===== src/rtl/exe_cmd_seq.sv =====
// Command sequencer: buffers commands in a FIFO and issues them one at a time to an execution unit.
// Define EXE_CMD_SEQ_ERRCNT_EN to add the saturating error counter output o_err_cnt.
module exe_cmd_seq #(
    parameter int M     = 4,
    parameter int N     = 2,
    parameter int DEPTH = 4,
    parameter int LAT   = 1
) (
    input  logic         i_clk,
    input  logic         i_rsn,
    input  logic         i_cmd_valid,
    output logic         o_cmd_ready,
    input  logic [N-1:0] i_cmd_oper,
    input  logic [M-1:0] i_cmd_argA,
    input  logic [M-1:0] i_cmd_argB,
    output logic [N-1:0] o_oper,
    output logic [M-1:0] o_argA,
    output logic [M-1:0] o_argB,
    input  logic [M-1:0] i_result,
    input  logic [3:0]   i_status,
    output logic         o_rsp_valid,
    input  logic         i_rsp_ready,
    output logic [M-1:0] o_rsp_result,
    output logic [3:0]   o_rsp_status,
    output logic         o_busy
`ifdef EXE_CMD_SEQ_ERRCNT_EN
    ,
    output logic [7:0]   o_err_cnt
`endif
);

    localparam int AW = (DEPTH > 1) ? $clog2(DEPTH) : 1;
    localparam int CW = $clog2(LAT + 1);
    localparam logic [AW:0]   FULL     = DEPTH[AW:0];
    localparam logic [CW-1:0] LAT_LOAD = LAT[CW-1:0];

    typedef enum logic [1:0] {
        IDLE,
        WAIT,
        RESP
    } state_t;

    state_t state;

    logic [N-1:0] fifo_oper [DEPTH];
    logic [M-1:0] fifo_a    [DEPTH];
    logic [M-1:0] fifo_b    [DEPTH];

    logic [AW-1:0] wr_ptr;
    logic [AW-1:0] rd_ptr;
    logic [AW:0]   count;
    logic [CW-1:0] cnt;

    logic push;
    logic pop;
    logic capture;

    // Ready looks only at registered occupancy, so a pop never frees a slot in the same cycle.
    assign o_cmd_ready = (count < FULL);
    assign push        = i_cmd_valid && o_cmd_ready;
    assign pop         = (state == IDLE) && (count != '0);
    assign capture     = (state == WAIT) && (cnt == '0);
    assign o_busy      = (state != IDLE) || (count != '0);

    always_ff @(posedge i_clk) begin
        if (push) begin
            fifo_oper[wr_ptr] <= i_cmd_oper;
            fifo_a[wr_ptr]    <= i_cmd_argA;
            fifo_b[wr_ptr]    <= i_cmd_argB;
        end
    end

    always_ff @(posedge i_clk or negedge i_rsn) begin
        if (!i_rsn) begin
            wr_ptr <= '0;
            rd_ptr <= '0;
            count  <= '0;
        end else begin
            if (push) begin
                wr_ptr <= wr_ptr + AW'(1);
            end
            if (pop) begin
                rd_ptr <= rd_ptr + AW'(1);
            end
            case ({push, pop})
                2'b10:   count <= count + (AW+1)'(1);
                2'b01:   count <= count - (AW+1)'(1);
                default: count <= count;
            endcase
        end
    end

    always_ff @(posedge i_clk or negedge i_rsn) begin
        if (!i_rsn) begin
            state        <= IDLE;
            cnt          <= '0;
            o_oper       <= '0;
            o_argA       <= '0;
            o_argB       <= '0;
            o_rsp_valid  <= 1'b0;
            o_rsp_result <= '0;
            o_rsp_status <= '0;
        end else begin
            case (state)
                IDLE: begin
                    if (pop) begin
                        o_oper <= fifo_oper[rd_ptr];
                        o_argA <= fifo_a[rd_ptr];
                        o_argB <= fifo_b[rd_ptr];
                        cnt    <= LAT_LOAD;
                        state  <= WAIT;
                    end
                end
                WAIT: begin
                    // Counter reaching zero is itself one more edge, hence LAT+1 edges to capture.
                    if (capture) begin
                        o_rsp_result <= i_result;
                        o_rsp_status <= i_status;
                        o_rsp_valid  <= 1'b1;
                        state        <= RESP;
                    end else begin
                        cnt <= cnt - CW'(1);
                    end
                end
                RESP: begin
                    if (i_rsp_ready) begin
                        o_rsp_valid <= 1'b0;
                        state       <= IDLE;
                    end
                end
                default: begin
                    state <= IDLE;
                end
            endcase
        end
    end

`ifdef EXE_CMD_SEQ_ERRCNT_EN
    always_ff @(posedge i_clk or negedge i_rsn) begin
        if (!i_rsn) begin
            o_err_cnt <= '0;
        end else if (capture && (i_status != 4'd0) && (o_err_cnt != 8'hFF)) begin
            o_err_cnt <= o_err_cnt + 8'd1;
        end
    end
`endif

endmodule

===== config.mk =====
export PLATFORM = ihp-sg13g2
export DESIGN_NAME = exe_cmd_seq
export DESIGN_NICKNAME = d
export VERILOG_FILES = /design/src/rtl/exe_cmd_seq.sv
export SDC_FILE = /design/constraint.sdc
export NUM_CORES = 1
export LEC_CHECK = 0
export ABC_AREA = 1
export BUFFER_PORTS_ARGS = -buffer_cell sg13g2_buf_4
export CORE_MARGIN = 20
export CORE_UTILIZATION = 60
export CTS_CLUSTER_DIAMETER = 120
export CTS_CLUSTER_SIZE = 5
export DETAILED_ROUTE_END_ITERATION = 7
export PLACE_DENSITY = 0.94
export SLEW_MARGIN = 20
export SYNTH_ARGS = -nofsm -noshare
export SYNTH_HDL_FRONTEND = slang
export SYNTH_SLANG_ARGS = --single-unit

===== constraint.sdc =====
create_clock -name i_clk -period 1.8 [get_ports i_clk]
set_clock_uncertainty 0.05 [all_clocks]
set_input_delay 0 -clock i_clk [delete_from_list [all_inputs] [get_ports i_clk]]
set_output_delay 0 -clock i_clk [all_outputs]
set_load 0.01 [all_outputs]

===== ihp-sg13g2_excerpts/config.mk =====
# Some lines of ihp-sg13g2/config.mk
# A value set with ?= is a default, which the design's own settings replace.
export DONT_USE_CELLS += \
sg13g2_lgcp_1 \
sg13g2_sighold \
sg13g2_slgcp_1 \
sg13g2_dfrbp_2
export MIN_ROUTING_LAYER    ?= Metal2
export MAX_ROUTING_LAYER    ?= Metal5

===== ihp-sg13g2_excerpts/tech.lef =====
# Some lines of ihp-sg13g2/lef/sg13g2_tech.lef
LAYER Metal2
  TYPE ROUTING ;
  DIRECTION VERTICAL ;
  PITCH 0.48 ;
  WIDTH 0.20 ;
END Metal2
LAYER Metal3
  TYPE ROUTING ;
  DIRECTION HORIZONTAL ;
  PITCH 0.42 ;
  WIDTH 0.20 ;
END Metal3
LAYER Metal4
  TYPE ROUTING ;
  DIRECTION VERTICAL ;
  PITCH 0.48 ;
  WIDTH 0.20 ;
END Metal4
LAYER Metal5
  TYPE ROUTING ;
  DIRECTION HORIZONTAL ;
  PITCH 0.42 ;
  WIDTH 0.20 ;
END Metal5
# Some lines of ihp-sg13g2/lef/sg13g2_stdcell.lef
SITE CoreSite
  CLASS CORE ;
  SIZE 0.48 BY 3.78 ;
END CoreSite

===== ihp-sg13g2_excerpts/setRC.tcl =====
# Some lines of ihp-sg13g2/setRC.tcl
# kohm/um and pF/um, for estimates until the routed wires are extracted.
set_layer_rc -layer Metal2 -resistance 2.53519E-03 -capacitance 1.69121E-04
set_layer_rc -layer Metal3 -resistance 1.54329E-03 -capacitance 1.82832E-04
set_layer_rc -layer Metal4 -resistance 6.31424E-04 -capacitance 1.66454E-04
set_layer_rc -layer Metal5 -resistance 6.84051E-04 -capacitance 8.57431E-05
set_wire_rc -signal -resistance 2.07259E-03 -capacitance 1.73072E-04
set_wire_rc -clock -resistance 2.48603E-03 -capacitance 1.44812E-04

===== ihp-sg13g2_excerpts/cells.lib =====
/* Excerpt of the cell library that the flow read, with its values unchanged. It holds, for a
   selection of cell families, the type with the most instances after synthesis (run 1). Some cells
   of the worst setup path after synthesis (run 1) are included. Some of that path's arcs have their
   delay table, in full. Further tables are examples, with their first few index points only. Other
   cells, attributes and tables are omitted. */
/* ihp-sg13g2/lib/sg13g2_stdcell_typ_1p20V_25C.lib */
library (sg13g2_stdcell_typ_1p20V_25C) {
  delay_model : table_lookup;
  capacitive_load_unit (1,pf);
  leakage_power_unit : "1pW";
  time_unit : "1ns";
  voltage_unit : "1V";
  nom_temperature : 25;
  nom_voltage : 1.2;
  operating_conditions (sg13g2_stdcell_typ_1p20V_25C) {
    process : 1;
    temperature : 25;
    voltage : 1.2;
  }
  power_lut_template (POWER_7x7ds1) {
    variable_1 : input_transition_time;
    variable_2 : total_output_net_capacitance;
  }
  lu_table_template (TIMING_DELAY_7x7ds1) {
    variable_1 : input_net_transition;
    variable_2 : total_output_net_capacitance;
  }
  power_lut_template (passive_POWER_7x1ds1) {
    variable_1 : input_transition_time;
  }
  cell (sg13g2_dfrbpq_1) {
    area : 48.9888;
    cell_leakage_power : 510.516;
    pin (Q) {
      direction : "output";
      function : "IQ";
      timing () {
        related_pin : "CLK";
        timing_sense : non_unate;
        timing_type : rising_edge;
        cell_fall (TIMING_DELAY_7x7ds1) {
          index_1 ("0.0186, 0.0966, 0.174, 0.3294, 0.6408, 1.263, 2.5074");
          index_2 ("0.001, 0.0234, 0.039, 0.0648, 0.108, 0.18, 0.3");
          values ( \
            "0.154285, 0.209118, 0.243731, 0.300859, 0.396453, 0.555453, 0.820278", \
            "0.191894, 0.246853, 0.281603, 0.338701, 0.434144, 0.593605, 0.857955", \
            "0.217177, 0.272107, 0.306819, 0.363899, 0.459339, 0.618299, 0.883161", \
            "0.253708, 0.308658, 0.343414, 0.400468, 0.495945, 0.654813, 0.919667", \
            "0.304544, 0.359502, 0.394272, 0.451322, 0.546755, 0.705678, 0.97054", \
            "0.373717, 0.428682, 0.463415, 0.520528, 0.615938, 0.774976, 1.03977", \
            "0.460282, 0.51517, 0.549932, 0.607023, 0.702482, 0.861511, 1.12629" \
          );
        }
      }
    }
    pin (CLK) {
      direction : "input";
      capacitance : 0.00276968;
      internal_power () {
        rise_power (passive_POWER_7x1ds1) {
          index_1 ("0.0186, 0.0966, 0.174");
          values ( \
            "0.0110468, 0.0106605, 0.0106869" \
          );
        }
      }
    }
    pin (D) {
      direction : "input";
      capacitance : 0.00141962;
    }
    pin (RESET_B) {
      direction : "input";
      capacitance : 0.00508666;
    }
    ff (IQ,IQN) {
      clear : "RESET_B'";
      clocked_on : "CLK";
      next_state : "D";
    }
  }
  cell (sg13g2_inv_8) {
    area : 18.144;
    pin (Y) {
      direction : "output";
      function : "!(A)";
      timing () {
        related_pin : "A";
        timing_sense : negative_unate;
        timing_type : combinational;
        cell_rise (TIMING_DELAY_7x7ds1) {
          index_1 ("0.0186, 0.0966, 0.174, 0.3294, 0.6408, 1.263, 2.5074");
          index_2 ("0.001, 0.1872, 0.312, 0.5184, 0.864, 1.44, 2.4");
          values ( \
            "0.0163317, 0.0846279, 0.12808, 0.199868, 0.319812, 0.520044, 0.853016", \
            "0.0300496, 0.127015, 0.172225, 0.244338, 0.364367, 0.565383, 0.897713", \
            "0.0366033, 0.160663, 0.211124, 0.285928, 0.406703, 0.606652, 0.940107", \
            "0.0441293, 0.212411, 0.276005, 0.363332, 0.492021, 0.694798, 1.02802", \
            "0.0523154, 0.28743, 0.373348, 0.487656, 0.642536, 0.864862, 1.20697", \
            "0.0593359, 0.384414, 0.507394, 0.663035, 0.869787, 1.14378, 1.53119", \
            "0.062054, 0.504316, 0.679407, 0.904246, 1.1909, 1.56416, 2.05753" \
          );
        }
      }
    }
    pin (A) {
      direction : "input";
      capacitance : 0.0224507;
    }
  }
  cell (sg13g2_nand2_1) {
    area : 7.2576;
    cell_leakage_power : 81.2456;
    pin (Y) {
      direction : "output";
      function : "!(A*B)";
    }
    pin (A) {
      direction : "input";
      capacitance : 0.00288593;
    }
    pin (B) {
      direction : "input";
      capacitance : 0.00297812;
    }
  }
  cell (sg13g2_nand3_1) {
    area : 9.072;
    pin (Y) {
      direction : "output";
      function : "!(A*B*C)";
      timing () {
        related_pin : "A";
        timing_sense : negative_unate;
        timing_type : combinational;
        cell_fall (TIMING_DELAY_7x7ds1) {
          index_1 ("0.0186, 0.0966, 0.174, 0.3294, 0.6408, 1.263, 2.5074");
          index_2 ("0.001, 0.0234, 0.039, 0.0648, 0.108, 0.18, 0.3");
          values ( \
            "0.0439296, 0.180243, 0.273306, 0.426913, 0.684112, 1.11264, 1.82685", \
            "0.0694206, 0.217081, 0.310674, 0.464647, 0.722055, 1.15111, 1.86538", \
            "0.0856332, 0.252329, 0.347774, 0.502035, 0.759518, 1.18809, 1.90242", \
            "0.108146, 0.311207, 0.416124, 0.575859, 0.834069, 1.2623, 1.97746", \
            "0.140848, 0.401689, 0.527262, 0.708536, 0.98259, 1.41476, 2.12781", \
            "0.187646, 0.531913, 0.692326, 0.915855, 1.23504, 1.70455, 2.43509", \
            "0.254861, 0.712685, 0.926169, 1.21319, 1.61689, 2.17871, 2.99382" \
          );
        }
      }
    }
    pin (A) {
      direction : "input";
      capacitance : 0.00287977;
    }
    pin (B) {
      direction : "input";
      capacitance : 0.00300949;
    }
    pin (C) {
      direction : "input";
      capacitance : 0.00297917;
    }
  }
  cell (sg13g2_o21ai_1) {
    area : 9.072;
    cell_leakage_power : 126.64;
    pin (Y) {
      direction : "output";
      function : "!((A1+A2)*B1)";
      internal_power () {
        related_pin : "B1";
        rise_power (POWER_7x7ds1) {
          index_1 ("0.0186, 0.0966, 0.174");
          index_2 ("0.001, 0.0234, 0.039");
          values ( \
            "0.00172614, 0.00224959, 0.00224182", \
            "0.00156982, 0.00200902, 0.00204874", \
            "0.00172095, 0.00186158, 0.00200056" \
          );
        }
      }
    }
    pin (A1) {
      direction : "input";
      capacitance : 0.00337155;
    }
    pin (A2) {
      direction : "input";
      capacitance : 0.0033406;
    }
    pin (B1) {
      direction : "input";
      capacitance : 0.00320963;
    }
  }
}

* The excerpt's cells in the synthesized netlist (run 1)
** Cells by type
- dfrbpq_1 :: number 69, area 3380.2 um^2
- o21ai_1 :: number 54, area 489.9 um^2
- nand2_1 :: number 40, area 290.3 um^2
- nand3_1 :: number 16, area 145.2 um^2
- inv_8 :: number 1, area 18.1 um^2
- other types (20) :: number 148, area 1353.2 um^2
- total :: number 328, area 5676.9 um^2

* Slew, load and delay along the worst setup path after synthesis (run 1)
No wires, ideal clock.
** Launch
- Path kind :: reg-to-reg
- Clock arrival at the launching flip-flop :: 0.0000 ns
** Arcs
- dfrbpq_1 :: pins CLK->Q, edges rise->fall, slew at the input 0.0000 ns, load 0.0251 pF, cell delay 0.2039 ns
- inv_8 :: pins A->Y, edges fall->rise, slew at the input 0.0838 ns, load 0.0277 pF, cell delay 0.0410 ns
- nand2_2 :: pins A->Y, edges rise->fall, slew at the input 0.0330 ns, load 0.0189 pF, cell delay 0.0726 ns
- inv_4 :: pins A->Y, edges fall->rise, slew at the input 0.0691 ns, load 0.0206 pF, cell delay 0.0442 ns
- nand3_1 :: pins A->Y, edges rise->fall, slew at the input 0.0371 ns, load 0.0099 pF, cell delay 0.1054 ns
- buf_4 :: pins A->X, edges fall->fall, slew at the input 0.1095 ns, load 0.0517 pF, cell delay 0.1399 ns
- nor2b_1 :: pins B_N->Y, edges fall->fall, slew at the input 0.0554 ns, load 0.0014 pF, cell delay 0.0757 ns
** At the end point
- Data arrival time :: 0.6827 ns
- Required time :: 1.6322 ns
- Setup slack :: 0.9495 ns

==> run summary, run 1 <==
STATUS
--------------------------------------------------------------------------------
Outcome ........................................................... complete, but fails checks
Violations in the final reports ................................... max-fanout violations

SYNTH
--------------------------------------------------------------------------------
Most instantiated flip-flop cell in the synthesis netlist .........     dfrbpq_1
Synth Instances ...................................................          328
Dominant cell type by area after synthesis ........................     dfrbpq_1
Most common library cells after synthesis ......................... 69 x dfrbpq_1, 54 x o21ai_1, 40 x nand2_1, 35 x nor2_1, 30 x inv_1
Most numerous cell in the Yosys netlist ...........................     dfrbpq_1
Proportion of synthesized chip area in sequential cells ...........       0.5954
Distinct cell type count after synthesis ..........................           25
Post-synthesis cell area ..........................................   5677 sq um
Post-synthesis average cell area ..................................  17.31 sq um
Register bit count reported by yosys ..............................           69
Syn. warnings .....................................................            1
Post-synth top area share .........................................       0.5954
Synth area leaders ................................................ dfrbpq_1 60%, o21ai_1 8.6%, nand2_1 5.1%

PWR
--------------------------------------------------------------------------------
Pwr/cell area ..................................................... 872.3 nW/um^2
Static leakage ....................................................     178.2 nW
PnR Total Power ...................................................   0.006431 W
Worst IR Drop VDD .................................................      7337 uV

PLACEMENT
--------------------------------------------------------------------------------
Placed wire-length estimate ....................................... 7971 microns
Port-buffer cells .................................................           42
Number of placed instances with taps included .....................          419
Placer congestion estimate ........................................       0.5254

SETUP PATH
--------------------------------------------------------------------------------
Series of cell instances along the critical path .................. inv_8, nand2_2, inv_4, nand3_1, buf_1, o21ai_1
Category of the worst setup path launch point .....................    flip-flop
Worst setup path endpoint ......................................... fifo_b[3][0]$_DFFE_PP_
Endpoint of the worst-slack reg-to-reg timing path ................ fifo_b[3][0]$_DFFE_PP_
Origin of the worst setup path .................................... count[2]$_DFFE_PN0P_
R2R Setup Slk .....................................................      0.47 ns
Type of the worst setup path ......................................   reg -> reg
Req. time, crit path ..............................................      1.94 ns
Depth of the worst register-to-register path ......................            6
Crit path largest cell delay ......................................      0.32 ns
Crit. End Element .................................................    flip-flop
Worst-path maximum fanout .........................................            8
Worst R2R Start ................................................... count[2]$_DFFE_PN0P_
Max stage delay cell, worst path ..................................      nand3_1
CP arrival ........................................................      1.47 ns

DETAILED ROUTING
--------------------------------------------------------------------------------
Initial DRC count .................................................          211
Initial DRT Pass Iterations .......................................            4
Wire per inst ..................................................... 25.91 microns
Vias after detailed routing .......................................         2719
Post-detailed-routing wire length ................................. 12130 microns
Detailed-route DRC error count ....................................            0
Routed Antenna Nets ...............................................            0
Detailed-route vias per instance ..................................        5.810

CLOCK NETWORK
--------------------------------------------------------------------------------
CTS Sinks .........................................................           69
Root buffer selected by CTS .......................................        buf_4
Total clock buffers created by CTS ................................           17
# H-tree levels ...................................................            4
Clock latency on the worst-skew pair ..............................      0.33 ns
Clock-pin slew on the worst setup and hold paths ..................      0.03 ns
Clock tree from TritonCTS .........................................        built
Maximum count of clock buffers along a single path ................            2

FLOORPLANNING
--------------------------------------------------------------------------------
Cell row count ....................................................           25
Die outline width ................................................. 137.3 microns
Effective utilization at floorplan ................................       0.6196
Placeable Area ....................................................   9163 sq um
Well-tap cell count ...............................................            0
Die Outline Area ..................................................  18840 sq um
Chip Height ....................................................... 137.3 microns
Top-Level Pins ....................................................           43

STA
--------------------------------------------------------------------------------
Worst hold slack across all endpoints .............................    0.1720 ns
Final Hold Violating Endpoints ....................................            0
Shortest period the worst path allows .............................     1.334 ns
Setup repair after global routing missed its margin ...............        false
Post-route fraction of the period consumed by the critical path ...       0.7409
Count of final max-slew check failures ............................            0
Setup TNS .........................................................         0 ns
Worst max-slew margin expressed relative to the limit .............       0.8490
Max-fanout violation count ........................................            1
Number of endpoints failing setup at the final stage ..............            0
Transition time of the tightest slew-check pin ....................    0.3785 ns
Achievable Freq ...................................................    749.8 MHz

GRT
--------------------------------------------------------------------------------
Total congestion overflow .........................................            0
First-pass GRT wire length ........................................ 18890 microns
GRT Util Overall ..................................................      0.08986
Largest net degree at the start of global routing .................           17
Number of antenna violations at the first check in global routing .            0
Number of global-route vias before repair .........................         2764

CELLS AND AREA
--------------------------------------------------------------------------------
Final Instance Count excl. Fillers ................................          468
Fraction of layout cells with a size suffix above 1 ...............       0.1645
Fill cell instance count of the final layout ......................          321
Post-synthesis to final-layout area growth ........................       29.85%
Number of nets in the finished design .............................          481
Share of the core filled with cells ...............................       0.8046
Count of inserted antenna diode cells .............................            0

MIN PATH
--------------------------------------------------------------------------------
Depth of the worst hold-timing path ...............................            3
Worst hold path type ..............................................    in -> reg

RUN
--------------------------------------------------------------------------------
Max-cap violations ................................................            0

[critical path: cells and delay by family (launching register included)]
family / cells / cell delay [ns]
and+or+nand+nor: 2 / 0.42
buffers and inverters: 3 / 0.35
DFF: 1 / 0.23
AOI/OAI and AO/OA: 1 / 0.14
[placed cells by master, fill, tap and decap left out, drive strengths merged]
cell type,instances
buf,86
dfrbpq,69
o21ai,54
nand2,53
inv,43
tiehi,40
nor2,37
nand2b,21
dlygate4sd3,21
nand3,16
a22oi,10
mux2,8
xnor2,3
a21oi,2
xor2,1
a21o,1
nor2b,1
nor3,1
and3,1
[registers in the layout, indices dropped and copies added, names as in the netlist]
register,cells
o_argA,4
cnt,1
fifo_b,16
o_rsp_valid,1
o_rsp_result,4
fifo_oper,8
o_oper,2
o_rsp_status,4
wr_ptr,2
o_argB,4
fifo_a,16
count,3
state,2
rd_ptr,2
[repair_timing]
item,4_1_cts,5_1_grt
resized for setup,0,0
hold buffers,21,0
endpoints found under the hold margin,57,0
setup buffers,0,0
[layer usage]
layer / routed length (microns) / vias up / part of all wire / track usage
Metal5: 0 / - / 0 / 0
Metal2: 6757 / 1250 / 0.56 / 0.2468
Metal3: 4624 / 124 / 0.38 / 0.1240
Metal4: 743 / 0 / 0.061 / 0.005419
Metal1: - / 1345 / - / -
[layout make-up]
class                   instances  area (sq um)  share of cell area
clock buffers                  17         391.9             0.05316
inverters                      32         192.3             0.02609
multi-input cells             209          1907              0.2587
tie cells                      40         290.3             0.03938
clock inverters                11         59.88            0.008122
repair buffers                 90          1150              0.1560
flip-flops and latches         69          3380              0.4585
[where the power goes]
group          internal [W]  total (W)  switching, W
logic              0.000848    0.00188       0.00103
clock network      0.000687    0.00114      0.000450
registers           0.00309    0.00342      0.000326
[cells by family (layout without fill, tap and decap cells)]
group	count (synthesis)	in the layout	share of synthesized area
other	1	40	0.001278
buffers and inverters	49	150	0.06744
DFF	69	69	0.5954
and+or+nand+nor	130	130	0.1892
xor gates and xnor gates	4	4	0.01023
muxes	8	8	0.02557
AOI/OAI and AO/OA	67	67	0.1108
[metrics by stage]
| step | instance area (sq um) | setup WS (ns) |
|---|---|---|
| final | 7372 | 0.4664 |
| after detailed placement | 6577 | 0.5365 |
| after floorplan | 5960 | 0.9495 |
| after global placement | 6577 | 0.6016 |
| after CTS | 7372 | 0.4964 |
| after global routing | 7372 | 0.3811 |
[worst min-delay path by stage]
| stage | startpoint | slack (ns) | end |
|---|---|---|---|
| floorplan | i_rsp_ready | 0.03 | state[1]$_DFFE_PN0P_ |
| global placement | i_rsp_ready | 0.11 | state[1]$_DFFE_PN0P_ |
| detailed placement | i_rsp_ready | 0.11 | state[1]$_DFFE_PN0P_ |
| CTS | i_rsp_ready | 0.15 | state[1]$_DFFE_PN0P_ |
| global route | i_rsp_ready | 0.16 | state[1]$_DFFE_PN0P_ |
| finish | i_rsp_ready | 0.17 | state[1]$_DFFE_PN0P_ |
Power figures use the tool's default switching activity.
==> inputs of run 2 (changes only) <==
Settings changed: ABC_AREA 1 to 0, CORE_UTILIZATION 60 to 51, PLACE_DENSITY 0.94 to 0.86.
Clock period 1.8 ns to 1.2 ns, I/O delays scaled along.
==> run 2 against run 1 <==
Net effect:
- the run still ends with max-fanout violations unresolved
- cell area decreased by 3.0%
- worst hold slack better by 0.025 ns
- synthesized cell count down 41%
- fmax grew 21%
- sequential power up 48%
- register-to-register slack got worse by 0.37 ns
- sequential cell count unchanged
- global-route usage down 2.6 points
- first-iteration DRC count down 55%
- worst setup slack worse by 0.37 ns
- utilization is 9.6 points lower
- total power up 44%
- critical endpoint is now fifo_b[0][1]$_DFFE_PP_
- highest routed layer unchanged
==> run summary, run 2 <==
PWR
--------------------------------------------------------------------------------
Sequential fraction of design power ...............................        0.549   +0.017
Switching portion of total power ..................................       0.2079   -0.07257
Clock share of power ..............................................        0.180   +0.003
Worst IR Drop VDD .................................................     11010 uV   +50%
Internal power consumption ........................................   0.007325 W   +58%
Pwr/cell area ..................................................... 1294 nW/um^2   +48%
Static leakage ....................................................     246.1 nW   +38%
Switching power summed over all nets ..............................   0.001922 W   +6.6%
Combinational power share .........................................        0.271   -0.021

DETAILED ROUTING
--------------------------------------------------------------------------------
Routed Antenna Nets ...............................................            0   unchanged
Initial DRT Pass Iterations .......................................            4   unchanged
Wire length the detailed router placed on Metal2 .................. 4821 microns   -29%
Metal3 wire len ................................................... 4004 microns   -13%
Post-detailed-routing wire length ................................. 8874 microns   -27%
Initial DRC count .................................................           96   -55%
Wire per inst ..................................................... 26.65 microns   +2.8%
Detailed-route DRC error count ....................................            0   unchanged
Metal4 routed WL ..................................................   49 microns   -93%
Detailed-route vias per instance ..................................        5.369   -7.6%
Vias after detailed routing .......................................         1788   -34%

SYNTH
--------------------------------------------------------------------------------
Dominant cell type by area after synthesis ........................     dfrbpq_1
Share of the synthesized area in compound gates (AO/OA/AOI/OAI) ...      0.01911   -0.09172
Most common library cells after synthesis ......................... 69 x dfrbpq_1, 54 x mux2_1, 10 x mux4_1, 5 x nand2_1
Register bit count reported by yosys ..............................           69   unchanged
Distinct cell type count after synthesis ..........................           29   +16%
Synth Instances ...................................................          192   -41%
Proportion of synthesized chip area in sequential cells ...........       0.6247   +0.02931
Proportion of synthesized area in mux cells .......................       0.2663   +0.2407
Most numerous cell in the Yosys netlist ...........................     dfrbpq_1
Post-synthesis cell area ..........................................   5411 sq um   -4.7%
Simple-Gate Fraction of Synth Area ................................      0.04225   -0.1470
Syn. warnings .....................................................            1   unchanged
Most instantiated flip-flop cell in the synthesis netlist .........     dfrbpq_1
Dominant combinational cell family by area after synthesis ........ multiplexers
Share of the synthesized netlist area taken by xor and xnor gates .      0.01610   +0.005869
Post-synthesis average cell area ..................................  28.18 sq um   +63%
Post-synth top area share .........................................       0.6247   +0.02931
Synth area leaders ................................................ dfrbpq_1 62%, mux2_1 18%, mux4_1 7.0%

STA
--------------------------------------------------------------------------------
Max-fanout violation count ........................................            1   unchanged
Worst max-slew margin expressed relative to the limit .............       0.8990   +0.04992
Number of endpoints failing setup at the final stage ..............            0   unchanged
Post-route fraction of the period consumed by the critical path ...       0.9180   +0.1771
Count of final max-slew check failures ............................            0   unchanged
Setup repair after global routing missed its margin ...............        false
Shortest period the worst path allows .............................     1.102 ns   -0.2320 ns
Worst hold slack across all endpoints .............................    0.1973 ns   +0.02528 ns
Transition time of the tightest slew-check pin ....................    0.2534 ns   -0.1252 ns
Setup TNS .........................................................         0 ns   unchanged
Achievable Freq ...................................................    907.8 MHz   +21%
Final Hold Violating Endpoints ....................................            0   unchanged

FLOORPLANNING
--------------------------------------------------------------------------------
Well-tap cell count ...............................................            0   unchanged
Placeable Area ....................................................  10100 sq um   +10%
Top-Level Pins ....................................................           43   unchanged
Cell row count ....................................................           26   +4.0%
Effective utilization at floorplan ................................       0.5359   -0.08366
Die outline width .................................................  143 microns   +4.2%
Chip Height .......................................................  143 microns   +4.2%
Die Outline Area ..................................................  20450 sq um   +8.5%

SETUP PATH
--------------------------------------------------------------------------------
Worst R2R Start ................................................... count[2]$_DFFE_PN0P_
Worst-path maximum fanout .........................................            7   -1
Crit. End Element .................................................    flip-flop
Depth of the worst register-to-register path ......................            5   -1
R2R Setup Slk .....................................................       0.1 ns   -0.37 ns
Category of the worst setup path launch point .....................    flip-flop
CP arrival ........................................................      1.27 ns   -0.20 ns
Req. time, crit path ..............................................      1.37 ns   -0.57 ns
Series of cell instances along the critical path .................. inv_2, nand2_1, nor3_1, buf_1, mux2_1
Type of the worst setup path ......................................   reg -> reg
Max stage delay cell, worst path ..................................        buf_1
Endpoint of the worst-slack reg-to-reg timing path ................ fifo_b[0][1]$_DFFE_PP_
Crit path largest cell delay ......................................      0.23 ns   -0.09 ns

STATUS
--------------------------------------------------------------------------------
Violations in the final reports ................................... max-fanout violations
Outcome ........................................................... complete, but fails checks

MIN PATH
--------------------------------------------------------------------------------
Depth of the worst hold-timing path ...............................            3   unchanged
Min-Delay Endpoint ................................................ fifo_b[1][1]$_DFFE_PP_
Startpoint of the worst hold path ................................. i_cmd_argB[1]
Worst hold path type ..............................................    in -> reg

CELLS AND AREA
--------------------------------------------------------------------------------
Count of inserted antenna diode cells .............................            0   unchanged
Number of nets in the finished design .............................          346   -28%
Fraction of layout cells with a size suffix above 1 ...............       0.2342   +0.06970
Post-synthesis to final-layout area growth ........................       32.13%
Largest registers ................................................. fifo_a x16, fifo_b x16, fifo_oper x8
Commonest non-fill, non-tap cell in the layout ....................     dfrbpq_1
Most used cells in the layout excluding fill and tap cells ........ 69 x dfrbpq_1, 54 x mux2_1, 43 x buf_4, 40 x tiehi, 21 x dlygate4sd3_1
Final Instance Count excl. Fillers ................................          333   -29%

CLOCK NETWORK
--------------------------------------------------------------------------------
# H-tree levels ...................................................            4   unchanged
Clock-pin slew on the worst setup and hold paths ..................      0.03 ns   about the same
Root buffer selected by CTS .......................................        buf_4
CTS Sinks .........................................................           69   unchanged
Post-CTS Hold Fix Bufs ............................................           21   unchanged
Maximum count of clock buffers along a single path ................            2   unchanged
Clock latency on the worst-skew pair ..............................      0.33 ns   about the same
Count of instances resized after the clock tree is built ..........            0   unchanged
Setup repair bufs after CTS .......................................            0   unchanged
Clock tree from TritonCTS .........................................        built
Total clock buffers created by CTS ................................           17   unchanged

GRT
--------------------------------------------------------------------------------
Largest net degree at the start of global routing .................           17   unchanged
GRT Util Overall ..................................................      0.06419   -0.02567
First-pass GRT wire length ........................................ 13950 microns   -26%
Number of antenna violations at the first check in global routing .            0   unchanged
Total congestion overflow .........................................            0   unchanged
Number of global-route vias before repair .........................         2080   -25%

RUN
--------------------------------------------------------------------------------
Max-cap violations ................................................            0   unchanged

PLACEMENT
--------------------------------------------------------------------------------
Placer congestion estimate ........................................       0.4841   -7.9%
Port-buffer cells .................................................           42   unchanged
Placed wire-length estimate ....................................... 6497 microns   -18%
Number of placed instances with taps included .....................          284   -32%

## run 2: changes by cell type after synthesis, sizes merged, moves of 21 or more
cell,delta
nor2,-31
o21ai,-51
nand2b,-21
inv,-27
nand2,-47
mux2,+50
## run 2: power by group through the flow
stage	registers, W	logic (W)	clock network, W
6_report	0.00507	0.00251	0.00166
5_1_grt	0.00516	0.00270	0.00179
4_1_cts	0.00508	0.00253	0.00170
3_5_place_dp	0.00511	0.00247	0
3_3_place_gp	0.00507	0.00241	0
2_1_floorplan	0.00501	0.00170	0
## run 2: metrics by stage
step	instance area, sq um	setup slack, ns	total power, W	utilization
2_1_floorplan	5694	0.2449	0.006708	-
5_1_grt	7149	0.02217	0.009645	0.7081
3_3_place_gp	6354	0.1609	0.007479	0.6294
6_report	7149	0.09842	0.009248	0.7081
3_5_place_dp	6354	0.1199	0.007578	0.6294
4_1_cts	7149	0.09751	0.009313	0.7081
## run 2: cells by family after synthesis
kind of cell,after synthesis
flops,69
mux,68
simple gates,24
buf+inv,14
compound gates,10
xor+xnor,6
other cells,1
## run 2: area by class of cell
cell class / count / area (sq um)
sequential: 69 / 3380
fill: 415 / 2947
multi-input combinational: 108 / 1860
timing repair buffer: 83 / 1138
clock buffer: 17 / 391.9
tie: 40 / 290.3
clock inverter: 11 / 59.88
inverter: 5 / 29.03
## run 2: routing by layer
layer   track usage  part of all wire
Metal5            0                 0
Metal4            0            0.0055
Metal3       0.1041              0.45
Metal2       0.1591              0.54
## run 2: worst max path at each step
stage                              start                endpoint  depth (start not counted)
floorplan           state[0]$_DFFE_PN0P_   o_argA[0]$_DFFE_PN0P_                          5
global placement    state[0]$_DFFE_PN0P_   o_oper[1]$_DFFE_PN0P_                          4
finish              count[2]$_DFFE_PN0P_  fifo_b[0][1]$_DFFE_PP_                          5
CTS                 count[2]$_DFFE_PN0P_  fifo_a[2][1]$_DFFE_PP_                          5
detailed placement  count[2]$_DFFE_PN0P_  fifo_b[0][1]$_DFFE_PP_                          5
global route        count[2]$_DFFE_PN0P_  fifo_a[2][1]$_DFFE_PP_                          5
## run 2: critical path, delay by kind of cell, from the launching register on
kind / cells / cell delay, ns
buffers and inverters: 2 / 0.30
flip-flops: 1 / 0.22
multiplexers: 1 / 0.20
AND/OR/NAND/NOR: 2 / 0.21
==> inputs of run 3 (changes only) <==
Settings changed: CELL_PAD_IN_SITES_DETAIL_PLACEMENT set to 0, CELL_PAD_IN_SITES_GLOBAL_PLACEMENT set to 2, CORE_UTILIZATION 51 to 39, PLACE_DENSITY 0.86 to 0.87.
==> run 3 against run 2 <==
Net effect:
- the run still ends with max-fanout violations unresolved
- worst setup slack improved by 0.0054 ns
- critical path depth stayed put
- clock-buffer cell count did not move
- routed wire length decreased by 0.81%
- total power down 0.63%
- worst hold slack worse by 0.0098 ns
- final cell count increased by 0.30%
- clock power is essentially flat
- combinational power shrank 2%
- cell area about the same
==> run summary, run 3 (synthesis gave the netlist of run 2 again) <==
STATUS
--------------------------------------------------------------------------------
Outcome ........................................................... complete, but fails checks
Violations in the final reports ................................... max-fanout violations

CELLS AND AREA
--------------------------------------------------------------------------------
Count of inserted antenna diode cells .............................            0   unchanged
Share of the core filled with cells ...............................       0.5365   -0.1717
Most used cells in the layout excluding fill and tap cells ........ 69 x dfrbpq_1, 54 x mux2_1, 45 x buf_4, 40 x tiehi, 21 x dlygate4sd3_1
Fraction of layout cells with a size suffix above 1 ...............       0.2365   +0.002293
Post-synthesis to final-layout area growth ........................       32.23%   about the same
Commonest non-fill, non-tap cell in the layout ....................     dfrbpq_1
Fill cell instance count of the final layout ......................          701   +69%
Largest registers ................................................. fifo_a x16, fifo_b x16, fifo_oper x8
Number of nets in the finished design .............................          347   +0.29%

CLOCK NETWORK
--------------------------------------------------------------------------------
Post-CTS Hold Fix Bufs ............................................           21   unchanged
# H-tree levels ...................................................            4   unchanged
Root buffer selected by CTS .......................................        buf_4
Maximum count of clock buffers along a single path ................            2   unchanged
Clock tree from TritonCTS .........................................        built
CTS Sinks .........................................................           69   unchanged
Setup repair bufs after CTS .......................................            0   unchanged
Total clock buffers created by CTS ................................           17   unchanged
Count of instances resized after the clock tree is built ..........            0   unchanged
Clock-pin slew on the worst setup and hold paths ..................      0.03 ns   about the same
Clock latency on the worst-skew pair ..............................      0.34 ns   about the same

FLOORPLANNING
--------------------------------------------------------------------------------
Well-tap cell count ...............................................            0   unchanged
Cell row count ....................................................           30   +15%
Placeable Area ....................................................  13340 sq um   +32%
Chip Height ....................................................... 157.8 microns   +10%
Die outline width ................................................. 157.8 microns   +10%
Top-Level Pins ....................................................           43   unchanged
Effective utilization at floorplan ................................       0.4057   -0.1302
Die Outline Area ..................................................  24900 sq um   +22%

DETAILED ROUTING
--------------------------------------------------------------------------------
Initial DRT Pass Iterations .......................................            4   unchanged
Initial DRC count .................................................           76   -21%
Detailed-route DRC error count ....................................            0   unchanged
Wire per inst ..................................................... 26.35 microns   -1.1%
Top metal layer carrying routed signals ...........................       Metal4
Wire length the detailed router placed on Metal2 .................. 4309 microns   -11%
Vias after detailed routing .......................................         1814   +1.5%
Detailed-route vias per instance ..................................        5.431   +1.2%
Routed Antenna Nets ...............................................            0   unchanged
Post-detailed-routing wire length ................................. 8802 microns   -0.81%
Metal3 wire len ................................................... 4382 microns   +9.4%
Metal4 routed WL ..................................................  110 microns   +120%

GRT
--------------------------------------------------------------------------------
First-pass GRT wire length ........................................ 13660 microns   -2.1%
Number of global-route vias before repair .........................         2051   -1.4%
Total congestion overflow .........................................            0   unchanged
Number of antenna violations at the first check in global routing .            0   unchanged
GRT Util Overall ..................................................      0.05164   -0.01255
Largest net degree at the start of global routing .................           17   unchanged

STA
--------------------------------------------------------------------------------
Transition time of the tightest slew-check pin ....................    0.2215 ns   -0.03181 ns
Number of endpoints failing setup at the final stage ..............            0   unchanged
Final Hold Violating Endpoints ....................................            0   unchanged
Setup TNS .........................................................         0 ns   unchanged
Achievable Freq ...................................................    912.3 MHz   +0.49%
Shortest period the worst path allows .............................     1.096 ns   -0.005404 ns
Setup repair after global routing missed its margin ...............        false
Count of final max-slew check failures ............................            0   unchanged
Max-fanout violation count ........................................            1   unchanged
Post-route fraction of the period consumed by the critical path ...       0.9135   -0.004503
Worst max-slew margin expressed relative to the limit .............       0.9116   +0.01269

MIN PATH
--------------------------------------------------------------------------------
Worst hold path type ..............................................    in -> reg

SETUP PATH
--------------------------------------------------------------------------------
Crit path largest cell delay ......................................      0.23 ns   about the same
Req. time, crit path ..............................................      1.37 ns   about the same
Type of the worst setup path ......................................   reg -> reg
Series of cell instances along the critical path .................. inv_2, nand2_1, nor3_1, buf_1, mux2_1
Max stage delay cell, worst path ..................................        buf_1
Category of the worst setup path launch point .....................    flip-flop
CP arrival ........................................................      1.26 ns   about the same
Crit. End Element .................................................    flip-flop
Family with the most delay on the worst path ...................... buffers and inverters
Worst-path maximum fanout .........................................            6   -1
Buffers and inverters on the worst path ...........................            2   unchanged

PLACEMENT
--------------------------------------------------------------------------------
Placer congestion estimate ........................................       0.4735   -2.2%
Port-buffer cells .................................................           42   unchanged
Placed wire-length estimate ....................................... 6295 microns   -3.1%

PWR
--------------------------------------------------------------------------------
Worst IR Drop VDD .................................................     13900 uV   +26%
Pwr/cell area ..................................................... 1284 nW/um^2   -0.71%
Static leakage ....................................................     442.4 nW   +80%

RUN
--------------------------------------------------------------------------------
Max-cap violations ................................................            0   unchanged

## run 3: changes by cell type in the layout (fill, tap and decap cells not counted)
cell	before	now
buf_4	43	45
buf_8	18	17
## run 3: worst register-to-register path: cells and delay by family, from the launching register on
kind	cells	stage delay, ns
buffers and inverters	2	0.30
AND/OR/NAND/NOR	2	0.20
flip-flops	1	0.22
multiplexers	1	0.21
## run 3: path summary, 6_finish.rpt
kind	depth (start not counted)	endpoint	from	slack [ns]
setup / recovery	5	fifo_b[2][1]$_DFFE_PP_	count[2]$_DFFE_PN0P_	0.10
hold / removal	3	o_rsp_result[1]$_DFFE_PN0P_	i_result[1]	0.19
setup reg to reg	5	fifo_b[2][1]$_DFFE_PP_	count[2]$_DFFE_PN0P_	0.10
hold reg to reg	2	o_rsp_valid$_DFFE_PN0P_	o_rsp_valid$_DFFE_PN0P_	0.26
max in group asynchronous	3	o_oper[1]$_DFFE_PN0P_	i_rsn	0.61
min in group asynchronous	2	count[0]$_DFFE_PN0P_	i_rsn	0.21
## run 3: metrics by stage
stage	worst slack (ns)	instances	total power (W)	cell area, sq um	hold WS [ns]
2_1_floorplan	0.2449	231	0.006708	5694	0.04701
3_3_place_gp	0.1551	285	0.007478	6359	0.1506
3_5_place_dp	0.1154	285	0.007521	6359	0.1471
4_1_cts	0.09769	334	0.009281	7154	0.1755
5_1_grt	0.03391	334	0.009615	7154	0.1678
6_report	0.1038	334	0.009189	7154	0.1875
## run 3: metal layers
layer | track usage | vias up
Metal1 | - | 989
Metal4 | 0 | 0
Metal2 | 0.1179 | 813
Metal3 | 0.09130 | 12
Metal5 | 0 | -
## run 3: final cells by class
class                      count  area (sq um)  share of cell area
timing repair buffer          84          1143              0.1598
clock inverter                11         59.88            0.008369
sequential                    69          3380              0.4725
tie                           40         290.3             0.04058
inverter                       5         29.03            0.004058
clock buffer                  17         391.9             0.05478
multi-input combinational    108          1860              0.2600
## run 3: power breakdown
part,switching [W],internal (W)
combinational,0.000840,0.00163
clock,0.000645,0.00103
sequential,0.000407,0.00464
total,0.00189,0.00730
